===== src/rtl/sync_fifo_flags_if.sv =====
// Producer/consumer bundle for sync_fifo_flags. The master side (producer and
// consumer logic) drives the requests and write data; the slave side (the FIFO)
// returns read data, occupancy, threshold flags and error pulses.
interface sync_fifo_flags_if #(
   parameter int DATA_WIDTH = 8,
   parameter int DEPTH      = 16
) ();
   localparam int CW = $clog2(DEPTH + 1);

   logic                  w_en;
   logic [DATA_WIDTH-1:0] data_in;
   logic                  r_en;
   logic [DATA_WIDTH-1:0] data_out;
   logic                  full;
   logic                  empty;
   logic                  almost_full;
   logic                  almost_empty;
   logic [CW-1:0]         count;
   logic                  overflow;
   logic                  underflow;

   modport master (
      output w_en, data_in, r_en,
      input  data_out, full, empty, almost_full, almost_empty, count,
             overflow, underflow
   );

   modport slave (
      input  w_en, data_in, r_en,
      output data_out, full, empty, almost_full, almost_empty, count,
             overflow, underflow
   );
endinterface


===== src/rtl/sync_fifo_flags.sv =====
// Single-clock FIFO with an exact occupancy counter, programmable almost-full
// and almost-empty thresholds, registered overflow/underflow pulses and an
// optional first-word-fall-through read port. DEPTH need not be a power of two:
// both pointers wrap explicitly at DEPTH-1.
module sync_fifo_flags #(
   parameter int DATA_WIDTH = 8,
   parameter int DEPTH      = 16,
   parameter int AF_THRESH  = DEPTH - 2,
   parameter int AE_THRESH  = 2,
   parameter int FWFT       = 0
) (
   input logic               clk,
   input logic               rst,
   sync_fifo_flags_if.slave  bus
);
   localparam int CW = $clog2(DEPTH + 1);
   localparam int PW = $clog2(DEPTH);

   logic [DATA_WIDTH-1:0] mem [DEPTH];
   logic [PW-1:0]         w_ptr;
   logic [PW-1:0]         r_ptr;
   logic [CW-1:0]         cnt;
   logic [DATA_WIDTH-1:0] dout_r;
   logic                  ovf_r;
   logic                  unf_r;

   logic full_c;
   logic empty_c;
   logic wr_ok;
   logic rd_ok;

   // Advance a pointer, returning to 0 after the last real entry.
   function automatic logic [PW-1:0] next_ptr(input logic [PW-1:0] p);
      if (p == PW'(DEPTH - 1)) begin
         return '0;
      end
      return p + PW'(1);
   endfunction

   // Status decodes of the registered count; accept qualifiers use only these,
   // so a full FIFO never writes through and an empty one never reads through.
   always_comb begin
      full_c  = (cnt == CW'(DEPTH));
      empty_c = (cnt == '0);
      wr_ok   = bus.w_en & ~full_c;
      rd_ok   = bus.r_en & ~empty_c;
   end

   // Storage array; contents survive reset, nothing is written while rst is high.
   always_ff @(posedge clk) begin
      if (!rst && wr_ok) begin
         mem[w_ptr] <= bus.data_in;
      end
   end

   // Pointers, occupancy and error pulses.
   always_ff @(posedge clk) begin
      if (rst) begin
         w_ptr <= '0;
         r_ptr <= '0;
         cnt   <= '0;
         ovf_r <= 1'b0;
         unf_r <= 1'b0;
      end else begin
         ovf_r <= bus.w_en & full_c;
         unf_r <= bus.r_en & empty_c;
         if (wr_ok) begin
            w_ptr <= next_ptr(w_ptr);
         end
         if (rd_ok) begin
            r_ptr <= next_ptr(r_ptr);
         end
         case ({wr_ok, rd_ok})
            2'b10:   cnt <= cnt + CW'(1);
            2'b01:   cnt <= cnt - CW'(1);
            default: cnt <= cnt;
         endcase
      end
   end

   // Registered read word: loaded on each accepted read in standard mode, held
   // otherwise; in FWFT mode it only supplies the post-reset value while empty.
   always_ff @(posedge clk) begin
      if (rst) begin
         dout_r <= '0;
      end else if (FWFT == 0 && rd_ok) begin
         dout_r <= mem[r_ptr];
      end
   end

   generate
      if (FWFT != 0) begin : g_fwft
         assign bus.data_out = empty_c ? dout_r : mem[r_ptr];
      end else begin : g_std
         assign bus.data_out = dout_r;
      end
   endgenerate

   assign bus.full         = full_c;
   assign bus.empty        = empty_c;
   assign bus.almost_full  = (cnt >= CW'(AF_THRESH));
   assign bus.almost_empty = (cnt <= CW'(AE_THRESH));
   assign bus.count        = cnt;
   assign bus.overflow     = ovf_r;
   assign bus.underflow    = unf_r;
endmodule

===== src/flat_wrapper.sv =====
// flat-port wrapper written by rule: the top's interface ports become plain ports
module sync_fifo_flags_flat 
#(
   parameter int DATA_WIDTH = 8,
   parameter int DEPTH      = 16,
   parameter int AF_THRESH  = DEPTH - 2,
   parameter int AE_THRESH  = 2,
   parameter int FWFT       = 0
)
  (clk, rst, bus_w_en, bus_data_in, bus_r_en, bus_data_out, bus_full, bus_empty, bus_almost_full, bus_almost_empty, bus_count, bus_overflow, bus_underflow);
  sync_fifo_flags_if #(.DATA_WIDTH(DATA_WIDTH), .DEPTH(DEPTH)) bus_i ();
  input logic clk;
  input logic rst;
  input wire logic [$bits(bus_i.w_en)-1:0] bus_w_en;
  input wire logic [$bits(bus_i.data_in)-1:0] bus_data_in;
  input wire logic [$bits(bus_i.r_en)-1:0] bus_r_en;
  output wire logic [$bits(bus_i.data_out)-1:0] bus_data_out;
  output wire logic [$bits(bus_i.full)-1:0] bus_full;
  output wire logic [$bits(bus_i.empty)-1:0] bus_empty;
  output wire logic [$bits(bus_i.almost_full)-1:0] bus_almost_full;
  output wire logic [$bits(bus_i.almost_empty)-1:0] bus_almost_empty;
  output wire logic [$bits(bus_i.count)-1:0] bus_count;
  output wire logic [$bits(bus_i.overflow)-1:0] bus_overflow;
  output wire logic [$bits(bus_i.underflow)-1:0] bus_underflow;
  assign bus_i.w_en = bus_w_en;
  assign bus_i.data_in = bus_data_in;
  assign bus_i.r_en = bus_r_en;
  assign bus_data_out = bus_i.data_out;
  assign bus_full = bus_i.full;
  assign bus_empty = bus_i.empty;
  assign bus_almost_full = bus_i.almost_full;
  assign bus_almost_empty = bus_i.almost_empty;
  assign bus_count = bus_i.count;
  assign bus_overflow = bus_i.overflow;
  assign bus_underflow = bus_i.underflow;
  sync_fifo_flags #(.DATA_WIDTH(DATA_WIDTH), .DEPTH(DEPTH), .AF_THRESH(AF_THRESH), .AE_THRESH(AE_THRESH), .FWFT(FWFT)) u_core (.clk(clk), .rst(rst), .bus(bus_i));
endmodule

===== config.mk =====
export PLATFORM = ihp-sg13g2
export DESIGN_NAME = sync_fifo_flags_flat
export DESIGN_NICKNAME = d
export VERILOG_FILES = /design/src/rtl/sync_fifo_flags_if.sv /design/src/rtl/sync_fifo_flags.sv /design/src/flat_wrapper.sv
export SDC_FILE = /design/constraint.sdc
export NUM_CORES = 1
export LEC_CHECK = 0
export BUFFER_PORTS_ARGS = -buffer_cell sg13g2_buf_4
export CAP_MARGIN = 20
export CELL_PAD_IN_SITES_DETAIL_PLACEMENT = 1
export CELL_PAD_IN_SITES_GLOBAL_PLACEMENT = 1
export CORE_MARGIN = 24
export CORE_UTILIZATION = 52
export DETAILED_ROUTE_END_ITERATION = 12
export PLACE_DENSITY = 0.9
export SETUP_SLACK_MARGIN = 0.5
export SKIP_CTS_REPAIR_TIMING = 1
export SYNTH_ARGS = -nofsm -noshare
export SYNTH_HDL_FRONTEND = slang
export SYNTH_SLANG_ARGS = --single-unit
export TNS_END_PERCENT = 30

===== constraint.sdc =====
create_clock -name clk -period 1.35 [get_ports clk]
set_input_delay 0.27 -clock clk [delete_from_list [all_inputs] [get_ports clk]]
set_output_delay 0.27 -clock clk [all_outputs]
set_load 0.1 [all_outputs]

==> results.txt, run 1 <==
- Max-fanout violation count: 1
* Number of standard cells after synthesis: 555
- Relative to the synthesized area, the layout overhead comes to 33.1%.
- H-tree depth reported by CTS: 5
- After detailed routing, the number of remaining DRC violations is 0.
- Slew of the pin with the lowest slew margin: slightly above 0.4 ns
* Critical path capture point type: flip-flop
* Master of the slowest instance on the critical path: sg13g2_a221oi_1
- Detail Route Metal3 WL: roughly 13000 µm
* Congestion Overflow GR: 0
- FF-to-FF setup slack: -0.15 ns
* Global-route wire length before repair: 45300 µm
- The critical path contains buffers and inverters numbering 3 combined.
- Tapcell Cnt: 0
- Fillcell total: 1284
- Sum of routed wire segments on Metal2: 19500 µm
- The tool flagged a number of max-cap violations equal to 0.
- Post-route worst setup slack: -0.150 ns
- IR analysis of the VDD net gives a maximum drop of 5.58 mV.
- The final reports fail on max-fanout violations, negative setup slack.
- Kind of critical path: flip-flop to flip-flop
- The number of pins exceeding their max-slew limit in the final report is 0.
* Horizontal extent of the die: 208 µm
* Total of endpoints with negative setup slack in the final report: 28
* Pwr dens: 876 mW/mm²
- Layout cell share with drive strength beyond 1: 0.221
- Multi-input gate area: roughly 0.0052 mm²
- Clock tree skew after final layout: 0.00681 ns
- Gr usage total: 0.0960
* Number of detailed-route iterations in the first pass: 4
* Tcrit/Tclk final: 1.11
- Using the TritonRoute via totals, the vias-per-cell ratio works out to 6.81.
- Number of instances in the placed design: between 700 and 800
- Startpoint Class: flip-flop
* Total of flip-flops plus latches after synthesis: roughly 150
- The worst hold path belongs to the class input pin to flip-flop.
- The die is 208 µm tall.
- Counting along the longest clock path gives a buffer depth of 3.
- The number of hold violations in the final report is 0.
- Detail Route Antenna Nets: 0
* Count of inserted antenna diode cells: 0
* CTS tree: done
* Library cells used by synthesis: 35
- Relative slew slack: 0.835
- DPL Wire Length: 19500 µm
* Cell chosen for the clock root: sg13g2_buf_8
* Top fanout value on the critical path: 3
- The die covers 0.0431 mm².
- Walking the worst path, the cells encountered are or4_2 > o21ai_1 > buf_2 > buf_1 > buf_8 > nand4_1 > a221oi_1.
- TritonCTS created 49 clock buffers.
- Top flip-flop cell by instance count after synthesis: sg13g2_dfrbpq_1
- Core region area: approximately 0.025 mm²
- At the end of the flow the core is filled with cells to 0.713.
- Ports: 31
- The number of global-route vias before repair is between 5000 and 6000.
* Total number of vias: 5720
- Share of synthesized area occupied by flip-flops and latches: 0.559
* Required time worst endpoint: 1.53 ns
* Cell area after synthesis: 0.0132 mm²
- For this run, the slowest stage of the critical path takes 0.28 ns.
- The initial utilization of the core area, before any placement, comes to 0.536.
- Clock edge transition at the registers on the reported setup and hold paths: 0.03 ns
- Setup repair after global routing missed its margin: yes
- Shortest clock period the worst path allows after layout: 1.50 ns
- Number of cells in the finished layout apart from fillers: 840
* IO buf count: 30
* Total Neg Setup Slack: -1.09 ns
* Global routing usage on Metal2: 0.265
* Synth warnings: 1
- In the global route stage, Metal4 resource usage came out at 0.00886.
* Clock net sink count: between 150 and 200
* Most utilized layer in the global route result: Metal2
- Row cnt: 41
- Detailed-route wire length: around 36000 µm
- For the worst setup path, the data arrival time is approximately 1.7 ns.
- Metal4 wire length: 3640 µm
* GR Util Metal3: 0.127
* CP top delay family: simple AND/OR/NAND/NOR gates
- Routed WL per cell: about 43 µm
- RePlAce Congestion: 0.468
- Average footprint of a synthesized cell: 23.8 µm²
- Final net count: 845
- Entering global routing, the biggest net connects 17 pins.
- Max Clk Rate: 667 MHz
* Result of the run: finished with violations
- FF+latch area: 0.00743 mm²
- Number of antenna violations at the first check in global routing: 0
- In this run the static leakage power is 516 nW.
* Clk Latency, worst-skew pair: approximately 0.37 ns
- DRT iter0 DRCs: between 500 and 600
placed cells by master, fill, tap and decap left out, drive strengths merged, types with 9 or more instances in the layout:
| cell | synthesis | routed |
|---|---|---|
| mux4 | 16 | 16 |
| a221oi | 9 | 9 |
| nand3 | 17 | 17 |
| nor2 | 27 | 27 |
| nand2b | 9 | 9 |
| nand2 | 19 | 19 |
| nand4 | 10 | 10 |
| mux2 | 161 | 161 |
| tiehi | 1 | 151 |
| dfrbpq | 151 | 151 |
| o21ai | 14 | 14 |
| buf | 58 | 184 |
| inv | 8 | 17 |
registers in the layout, indices dropped and copies added, names as in the netlist:
register              cells
u_core.w_ptr              4
u_core.bus.underflow      1
u_core.bus.count          5
u_core.r_ptr              4
u_core.bus.data_out       8
u_core.mem              128
u_core.bus.overflow       1
area by class of cell:
type                            instances  share of cell area
Clock buffer                           49              0.0854
Multi-Input combinational cell        337               0.296
Sequential cell                       151               0.422
Tie cell                              151              0.0622
Inverter                                8             0.00257
Clock inverter                          9             0.00278
Timing Repair Buffer                  135               0.130
worst min-delay path, delay by kind of cell:
kind | cells | cell delay [ns]
buffers and inverters | 1 | 0.08
AND/OR/NAND/NOR | 2 | 0.10
metal layers:
metal   vias to the layer above  share of wire
Metal1                     2537              -
Metal4                        9           0.10
Metal5                        -         0.0070
Metal3                      343           0.35
Metal2                     2831           0.54
metrics by stage:
stage | power, mW | hold slack [ns] | worst slack, ns | cell area (µm²)
finish | 15.4 | 0.111 | -0.150 | 17600
CTS | 14.5 | 0.0849 | -0.152 | 16500
global placement | 9.16 | 0.308 | 0.0734 | 15000
detailed placement | 9.28 | 0.309 | 0.0199 | 15000
global route | 15.8 | 0.0854 | -0.223 | 17600
floorplan | 8.65 | 0.299 | -0.108 | 14400
cells by family (layout without fill, tap and decap cells):
group / after synthesis / count (layout) / share of synthesized area
AO/OA/AOI/OAI: 39 / 39 / 0.0322
XOR/XNOR: 9 / 9 / 0.00987
AND/OR/NAND/NOR: 112 / 112 / 0.0772
multiplexers: 177 / 177 / 0.268
other: 1 / 151 / 0.000548
buffers and inverters: 66 / 201 / 0.0535
flip-flops: 151 / 151 / 0.559
worst paths after layout:
| kind | from | to | cells after the start |
|---|---|---|---|
| max | u_core.bus.count[2] | u_core.bus.count[1] | 7 |
| min reg2reg | u_core.mem[12][3] | u_core.mem[12][3] | 1 |
| min | bus_r_en | u_core.bus.underflow | 3 |
| max reg2reg | u_core.bus.count[2] | u_core.bus.count[1] | 7 |
report_power, final:
part           internal (mW)  switching (mW)  total [mW]
logic                   1.61            1.60        3.21
clock network           3.53            1.71        5.25
registers               6.70           0.281        6.98
total                   11.8            3.60        15.4
Yosys cell counts, types with 4 or more instances:
library cell,n,area share
sg13g2_nor3_1,5,0.0034
sg13g2_mux4_1,16,0.046
sg13g2_nor2b_1,7,0.0048
sg13g2_mux2_2,8,0.012
sg13g2_nand2b_1,9,0.0062
sg13g2_o21ai_1,14,0.0096
sg13g2_a221oi_1,9,0.0099
sg13g2_nand4_1,10,0.0082
sg13g2_buf_4,6,0.0066
sg13g2_a22oi_1,8,0.0066
sg13g2_nor2_1,27,0.015
sg13g2_nand2_1,19,0.010
sg13g2_dfrbpq_1,151,0.56
sg13g2_mux2_1,153,0.21
sg13g2_buf_1,31,0.017
sg13g2_xor2_1,6,0.0066
sg13g2_nand3_1,17,0.012
sg13g2_a21oi_1,6,0.0041
sg13g2_buf_2,10,0.0069
sg13g2_inv_1,7,0.0029
sg13g2_and3_1,4,0.0038
sg13g2_buf_8,11,0.020
No activity file was read; power rests on OpenSTA's default activity.
==> run 2: changes to the inputs <==
--- a/config.mk
+++ b/config.mk
@@ -10,9 +10,10 @@
 export CELL_PAD_IN_SITES_DETAIL_PLACEMENT = 1
 export CELL_PAD_IN_SITES_GLOBAL_PLACEMENT = 1
 export CORE_MARGIN = 24
-export CORE_UTILIZATION = 52
+export CORE_UTILIZATION = 56
+export CTS_CLUSTER_SIZE = 6
 export DETAILED_ROUTE_END_ITERATION = 12
-export PLACE_DENSITY = 0.9
+export PLACE_DENSITY = 0.95
 export SETUP_SLACK_MARGIN = 0.5
 export SKIP_CTS_REPAIR_TIMING = 1
 export SYNTH_ARGS = -nofsm -noshare
==> constraint.sdc (replaced) <==
create_clock -name clk -period 1.9 [get_ports clk]
set_input_delay 0.38 -clock clk [delete_from_list [all_inputs] [get_ports clk]]
set_output_delay 0.38 -clock clk [all_outputs]
set_load 0.1 [all_outputs]
==> results.txt, run 2 (synthesized netlist as in run 1, its figures left out) <==
- Result of the run: finished with violations
* Failing checks: max-fanout violations
* Critical path capture point type: flip-flop
* Commonest cells after routing, fill and taps aside: sg13g2_mux2_1, sg13g2_tiehi, sg13g2_dfrbpq_1
- The later pin in the worst-skew pair is clocked with a latency of 0.38 ns.
- Total of endpoints with negative setup slack in the final report: 0
- Summed over all layers, the routed wires come to roughly 34000 µm.
- Slew of the pin with the lowest slew margin: 0.519 ns
- Cell chosen for the clock root: sg13g2_buf_8
- Across every metal layer, demand over resource in global routing totals 0.0966.
- The critical path is of the flip-flop to flip-flop type.
* Via count of the first global-routing pass: ~5500
- Between clock sinks in the finished design, the worst skew comes to ~0.011 ns.
- Synth-to-Final Area Change: 24.5%
- Across all layers, the routed design uses ~5600 vias.
- In the final layout, the multi-input gates occupy 0.00519 mm².
- Count of inserted antenna diode cells: 0
- RePlAce Congestion: 0.490
* Congestion Overflow GR: 0
* Clock network fraction of design power: 0.356
* Core region area: 0.0232 mm²
* Number of vias per cell: 6.90
- In this run the worst hold path is classified as input pin to flip-flop.
* IO buf count: 30
- In this run the deepest clock path goes through 3 buffers.
- Chip height: ~200 µm
- Master of the slowest instance on the critical path: sg13g2_or4_2
- For this configuration, the core starts out at a cell density of 0.570.
- Top fanout value on the critical path: 7
- The clock net in this run drives a total of 151 sinks.
- Total Neg Setup Slack: 0 ns
- Max Clk Rate: 636 MHz
* FF+latch area: 0.00741 mm²
- Counting the buffers created by CTS gives 49.
- At the worst endpoint, the arrival time is ~1.8 ns.
- In this run the power spent charging and discharging nets is 2.45 mW.
- Setup repair after global routing could not meet its margin everywhere.
* Tcrit/Tclk final: 0.828
- In the final layout, the share of cells above drive strength 1 is 0.172.
- Design internal power: 8.02 mW
- The floorplan step defined a die boundary enclosing 0.0407 mm².
* Pin count of the biggest net entering global routing: 17
* Number of detailed-route iterations in the first pass: 4
* Final net count: 817
- The clock tree synthesis step divided the H-tree into 5 levels.
- Worst voltage drop across the vdd grid: just over 5 mV
* Most common library cell in the layout ignoring fill and taps: sg13g2_mux2_1
- LEAKAGE: between 400 and 500 nW
- Number of antenna violations at the first check in global routing: 0
* Post-route worst setup slack: 0.327 ns
* Detail Route Antenna Nets: 0
* CP top delay family: buffers and inverters
- The first global-routing pass estimated 44300 µm of wire.
* Register containing the most flip-flops in the final layout: u_core.mem
- At the placement stage, the worst setup path has a slack of 0.202 ns.
- Counting the fill cells in the layout gives 1252.
- Tapcell Cnt: 0
- DRC errors left: 0
- The share of total power dissipated in combinational logic is 0.174.
- Max-cap violations: 0
- STA puts the critical path data required time at approximately 2.2 ns.
- Fraction of power spent switching nets: 0.234
- On the worst path, the slowest cell contributes a delay of about 0.30 ns.
- The number of pins exceeding their max-slew limit in the final report was 0.
- Clock edge transition at the registers on the reported setup and hold paths: 0.03 ns
* Critical path buffers and inverters: 4
- Startpoint Class: flip-flop
- Pwr dens: 635 mW/mm²
* Relative slew slack: 0.793
* Max-fanout violation count: 1
* CTS tree: done
- The floorplan has 40 rows.
- Shortest clock period the worst path allows after layout: 1.57 ns
- List of cells traversed by the critical path: or4_2 > o21ai_1 > buf_2 > buf_1 > nor4_2 > buf_2 > nand3_1 > buf_2 > mux2_2
- Hold Vio Cnt, Final: 0
- The die is around 200 µm wide.
- The wire-length estimate of the detail-placed layout is between 15000 and 20000 µm.
- DRT iter0 DRCs: 487
- After detailed routing, the average wire length per cell comes to roughly 42 µm.
- The cell that appears most often on the critical path is sg13g2_buf_2.
* Sequential share of power: 0.470
* Flip-flop count of the largest register, all copies and words added: 128
- During I/O placement, the number of pins put on the boundary was 31.
## run 2: cell count changes in the layout (fill, tap and decap cells not counted), moves of 2 or more
cell,change
sg13g2_and3_1,+3
sg13g2_buf_4,+16
sg13g2_buf_1,-5
sg13g2_and3_2,-3
sg13g2_dfrbpq_2,-13
sg13g2_nand2_2,-2
sg13g2_nor2_2,-5
sg13g2_nor2_1,+5
sg13g2_buf_16,-15
sg13g2_buf_8,-27
sg13g2_buf_2,+3
sg13g2_dfrbpq_1,+13
sg13g2_nand2_1,+2
## run 2: worst reg2reg max path: cells and delay by family, from the launching register on
family / cells / stage delay, ns
DFF: 1 / 0.22
AOI/OAI and AO/OA: 1 / 0.11
buffers and inverters: 4 / 0.48
muxes: 1 / 0.19
and+or+nand+nor: 3 / 0.45
## run 2: path summary, 6_finish.rpt
path,start,to,slack [ns],depth (start not counted)
worst max register to register,u_core.bus.count[1],u_core.mem[14][7],0.33,9
worst min-delay path,bus_data_in[2],u_core.mem[15][2],0.21,2
worst min register to register,u_core.mem[13][7],u_core.mem[13][7],0.32,1
worst max-delay path,u_core.bus.count[1],u_core.mem[14][7],0.33,9
## run 2: stage by stage
step	total power, mW	cells	util	area (µm²)	hold slack, ns
finish	10.5	812	0.709	16500	0.206
global route	10.7	812	0.709	16500	0.172
CTS	10.2	788	0.692	16100	0.184
detailed placement	6.55	730	0.625	14500	0.311
global placement	6.47	730	0.625	14500	0.308
floorplan	6.15	705	-	14300	0.299
## run 2: cell type report
cell class                 count  share of cell area
sequential                   151               0.450
clock buffer                  49              0.0913
inverter                       8             0.00275
timing repair buffer         107              0.0721
clock inverter                 9             0.00297
tie                          151              0.0665
multi-input combinational    337               0.315
## run 2: per-layer routing
metal	track usage	wire, µm	up-vias
Metal5	0	0	-
Metal2	0.263	19300	2870
Metal3	0.128	12100	253
Metal1	-	-	2483
Metal4	0.0127	2540	0
## run 2: power groups by stage
stage                     Sequential [mW]  Combinational, mW  Clock, mW
after floorplan                      5.14               1.00          0
after global placement               4.90               1.57          0
after detailed placement             4.93               1.62          0
after CTS                            4.90               1.66       3.68
after global routing                 4.95               1.91       3.88
final                                4.93               1.82       3.72
==> run 3: changes to the inputs <==
--- a/config.mk
+++ b/config.mk
@@ -10,10 +10,10 @@
 export CELL_PAD_IN_SITES_DETAIL_PLACEMENT = 1
 export CELL_PAD_IN_SITES_GLOBAL_PLACEMENT = 1
 export CORE_MARGIN = 24
-export CORE_UTILIZATION = 56
+export CORE_UTILIZATION = 52
 export CTS_CLUSTER_SIZE = 6
 export DETAILED_ROUTE_END_ITERATION = 12
-export PLACE_DENSITY = 0.95
+export PLACE_DENSITY = 0.9
 export SETUP_SLACK_MARGIN = 0.5
 export SKIP_CTS_REPAIR_TIMING = 1
 export SYNTH_ARGS = -nofsm -noshare
==> constraint.sdc (replaced) <==
create_clock -name clk -period 1.52 [get_ports clk]
set_input_delay 0.304 -clock clk [delete_from_list [all_inputs] [get_ports clk]]
set_output_delay 0.304 -clock clk [all_outputs]
set_load 0.1 [all_outputs]
==> results.txt, run 3 (synthesized netlist as in run 1, its figures left out) <==
- The run finished, with violations left.
- Failing checks: max-fanout violations
* Setup repair after global routing missed its margin: yes
* Global routing usage on Metal2: 0.254
- Fraction of power spent switching nets: 0.234
* Clock tree skew after final layout: 0.0106 ns
- The library cell used most frequently in the layout, excluding fill and tap cells, is sg13g2_mux2_1.
- The detail route stage leaves a number of antenna-violating nets equal to 0.
- Max-cap violations: 0
* H-tree depth reported by CTS: 5
- Fillcell total: 1362
- The final route contains 5650 vias.
* Critical path buffers and inverters: 3
- CP top delay family: simple AND/OR/NAND/NOR gates
- Among all stages on the critical path, the largest delay is contributed by sg13g2_dfrbpq_2.
* Cell mode on critical path: sg13g2_buf_2
- Row generation in the floorplan step produced 41 rows.
- Initial core utilization: 0.536
- Switching power: 3.09 mW
- Relative slew slack: 0.890
- The worst setup path is of the flip-flop to flip-flop kind.
- Gr usage total: 0.0925
- Total Die Area: 0.0431 mm²
- Summed over all layers, the routed wires come to around 34000 µm.
- Slew of the pin with the lowest slew margin: 0.276 ns
* Flip-flop count of the largest register, all copies and words added: 128
* Post-route worst setup slack: 0.0112 ns
* Clk Latency, worst-skew pair: approximately 0.38 ns
- Dpl cell area: 0.0147 mm²
- List of cells traversed by the critical path: or4_2 > o21ai_1 > buf_2 > nor4_2 > buf_2 > nand3_1 > buf_2 > mux2_2
- DPL Wire Length: between 15000 and 20000 µm
- STA classifies the critical path endpoint as a flip-flop.
- Synth-to-Final Area Change: 27.5%
- Horizontal extent of the die: 208 µm
* Final net count: 838
- Tapcell Cnt: 0
- Tcrit/Tclk final: 0.993
- Top fanout value on the critical path: 6
* Pin count of the biggest net entering global routing: 17
- Biggest cell delay along the critical path: 0.23 ns
- The core region is about 0.025 mm².
- For this design the static power due to leakage is 534 nW.
- Register containing the most flip-flops in the final layout: u_core.mem
* Chip height: between 200 and 250 µm
- Post-route cell area: 0.0169 mm²
- DRC errors left: 0
- Critical path arrival: about 1.8 ns
* Max Clk Rate: 663 MHz
- Path class of the lowest-slack min-delay path: input pin to flip-flop
- Of the cells placed in the final design, the portion with a size suffix greater than 1 is 0.188.
- Number of detailed-route iterations in the first pass: 5
- Total Neg Setup Slack: 0 ns
- The worst setup path is launched from a flip-flop.
* Count of inserted antenna diode cells: 0
* Clock edge transition at the registers on the reported setup and hold paths: 0.03 ns
- Final Hold Slack: 0.105 ns
- CTS tree: done
- RePlAce Congestion: around 0.47
- The tree is rooted in a sg13g2_buf_8.
* Global-route wire length before repair: 43900 µm
* Via count of the first global-routing pass: 5424
* Number of vias per cell: 6.78
* Required time worst endpoint: 1.77 ns
- Max Slew Vio Count: 0
* Number of antenna violations at the first check in global routing: 0
- DRT iter0 DRCs: 449
* Congestion Overflow GR: 0
* Clock network fraction of design power: 0.355
* Commonest cells after routing, fill and taps aside: sg13g2_mux2_1, sg13g2_tiehi, sg13g2_dfrbpq_1
- Counting the buffers created by CTS gives 49.
- The clock passes through at most 3 buffers.
- Sequential share of power: 0.467
- Pin placement for this block handled 31 I/O pins.
- Most utilized layer in the global route result: Metal2
* Worst slack, placed: 0.0230 ns
- GR Util Metal3: 0.124
- The number of hold violations in the final report is 0.
* Max-fanout violation count: 1
- Portion of total power attributed to combinational logic: 0.178
- The worst path in the final design needs a cycle of approximately 1.5 ns, including I/O delays and setup.
- For this run, global-route usage on Metal4 was measured as 0.00742.
- Design internal power: 10.1 mW
- Power spread over the standard cell area amounts to around 780 mW/mm².
- IO buf count: 30
* Total of endpoints with negative setup slack in the final report: 0
* Worst voltage drop across the vdd grid: 13.0 mV
- The clock net in this run drives a total of roughly 150 sinks.
* Routed WL per cell: slightly above 40 µm
==> run 3: cell count changes in the layout (fill, tap and decap cells not counted), sizes merged <==
| cell | before | now |
|---|---|---|
| buf | 156 | 177 |
==> run 3: worst register-to-register path, delay by kind of cell (launching register included) <==
family	cells	stage delay, ns
AO/OA/AOI/OAI	1	0.08
buffers and inverters	3	0.43
flip-flops	1	0.23
multiplexers	1	0.15
AND/OR/NAND/NOR	3	0.50
==> run 3: final cells by class <==
class | count | area (µm²) | share of cell area
tie cells | 151 | 1100 | 0.0649
repair buffers | 128 | 1580 | 0.0936
multi-input cells | 337 | 5190 | 0.308
flip-flops and latches | 151 | 7410 | 0.439
inverters | 8 | 45.4 | 0.00269
clock inverters | 9 | 49.0 | 0.00290
clock buffers | 49 | 1500 | 0.0891
==> run 3: worst paths after layout <==
| path | from | endpoint | slack (ns) | cells after the start |
|---|---|---|---|---|
| worst min-delay path | rst | u_core.w_ptr[1] | 0.10 | 2 |
| worst max register to register | u_core.bus.count[1] | u_core.mem[14][7] | 0.01 | 8 |
| worst min register to register | u_core.mem[8][6] | u_core.mem[8][6] | 0.32 | 1 |
| worst max-delay path | u_core.bus.count[1] | u_core.mem[14][7] | 0.01 | 8 |
==> run 3: metal layers <==
metal	routed length [µm]	vias to the layer above
Metal5	5	-
Metal4	2750	2
Metal3	12300	281
Metal2	19200	2836
Metal1	-	2531
==> run 3: power by group through the flow <==
stage	logic, mW	clock network (mW)	registers, mW
floorplan	1.25	0	6.43
global placement	1.98	0	6.14
detailed placement	2.02	0	6.17
CTS	2.08	4.60	6.14
global route	2.46	4.86	6.18
finish	2.35	4.68	6.16
==> run 3: per-stage QoR <==
step / cells / util / total power, mW
floorplan: 705 / - / 7.68
global placement: 743 / 0.596 / 8.12
detailed placement: 743 / 0.596 / 8.19
CTS: 801 / 0.659 / 12.8
global route: 833 / 0.683 / 13.5
finish: 833 / 0.683 / 13.2
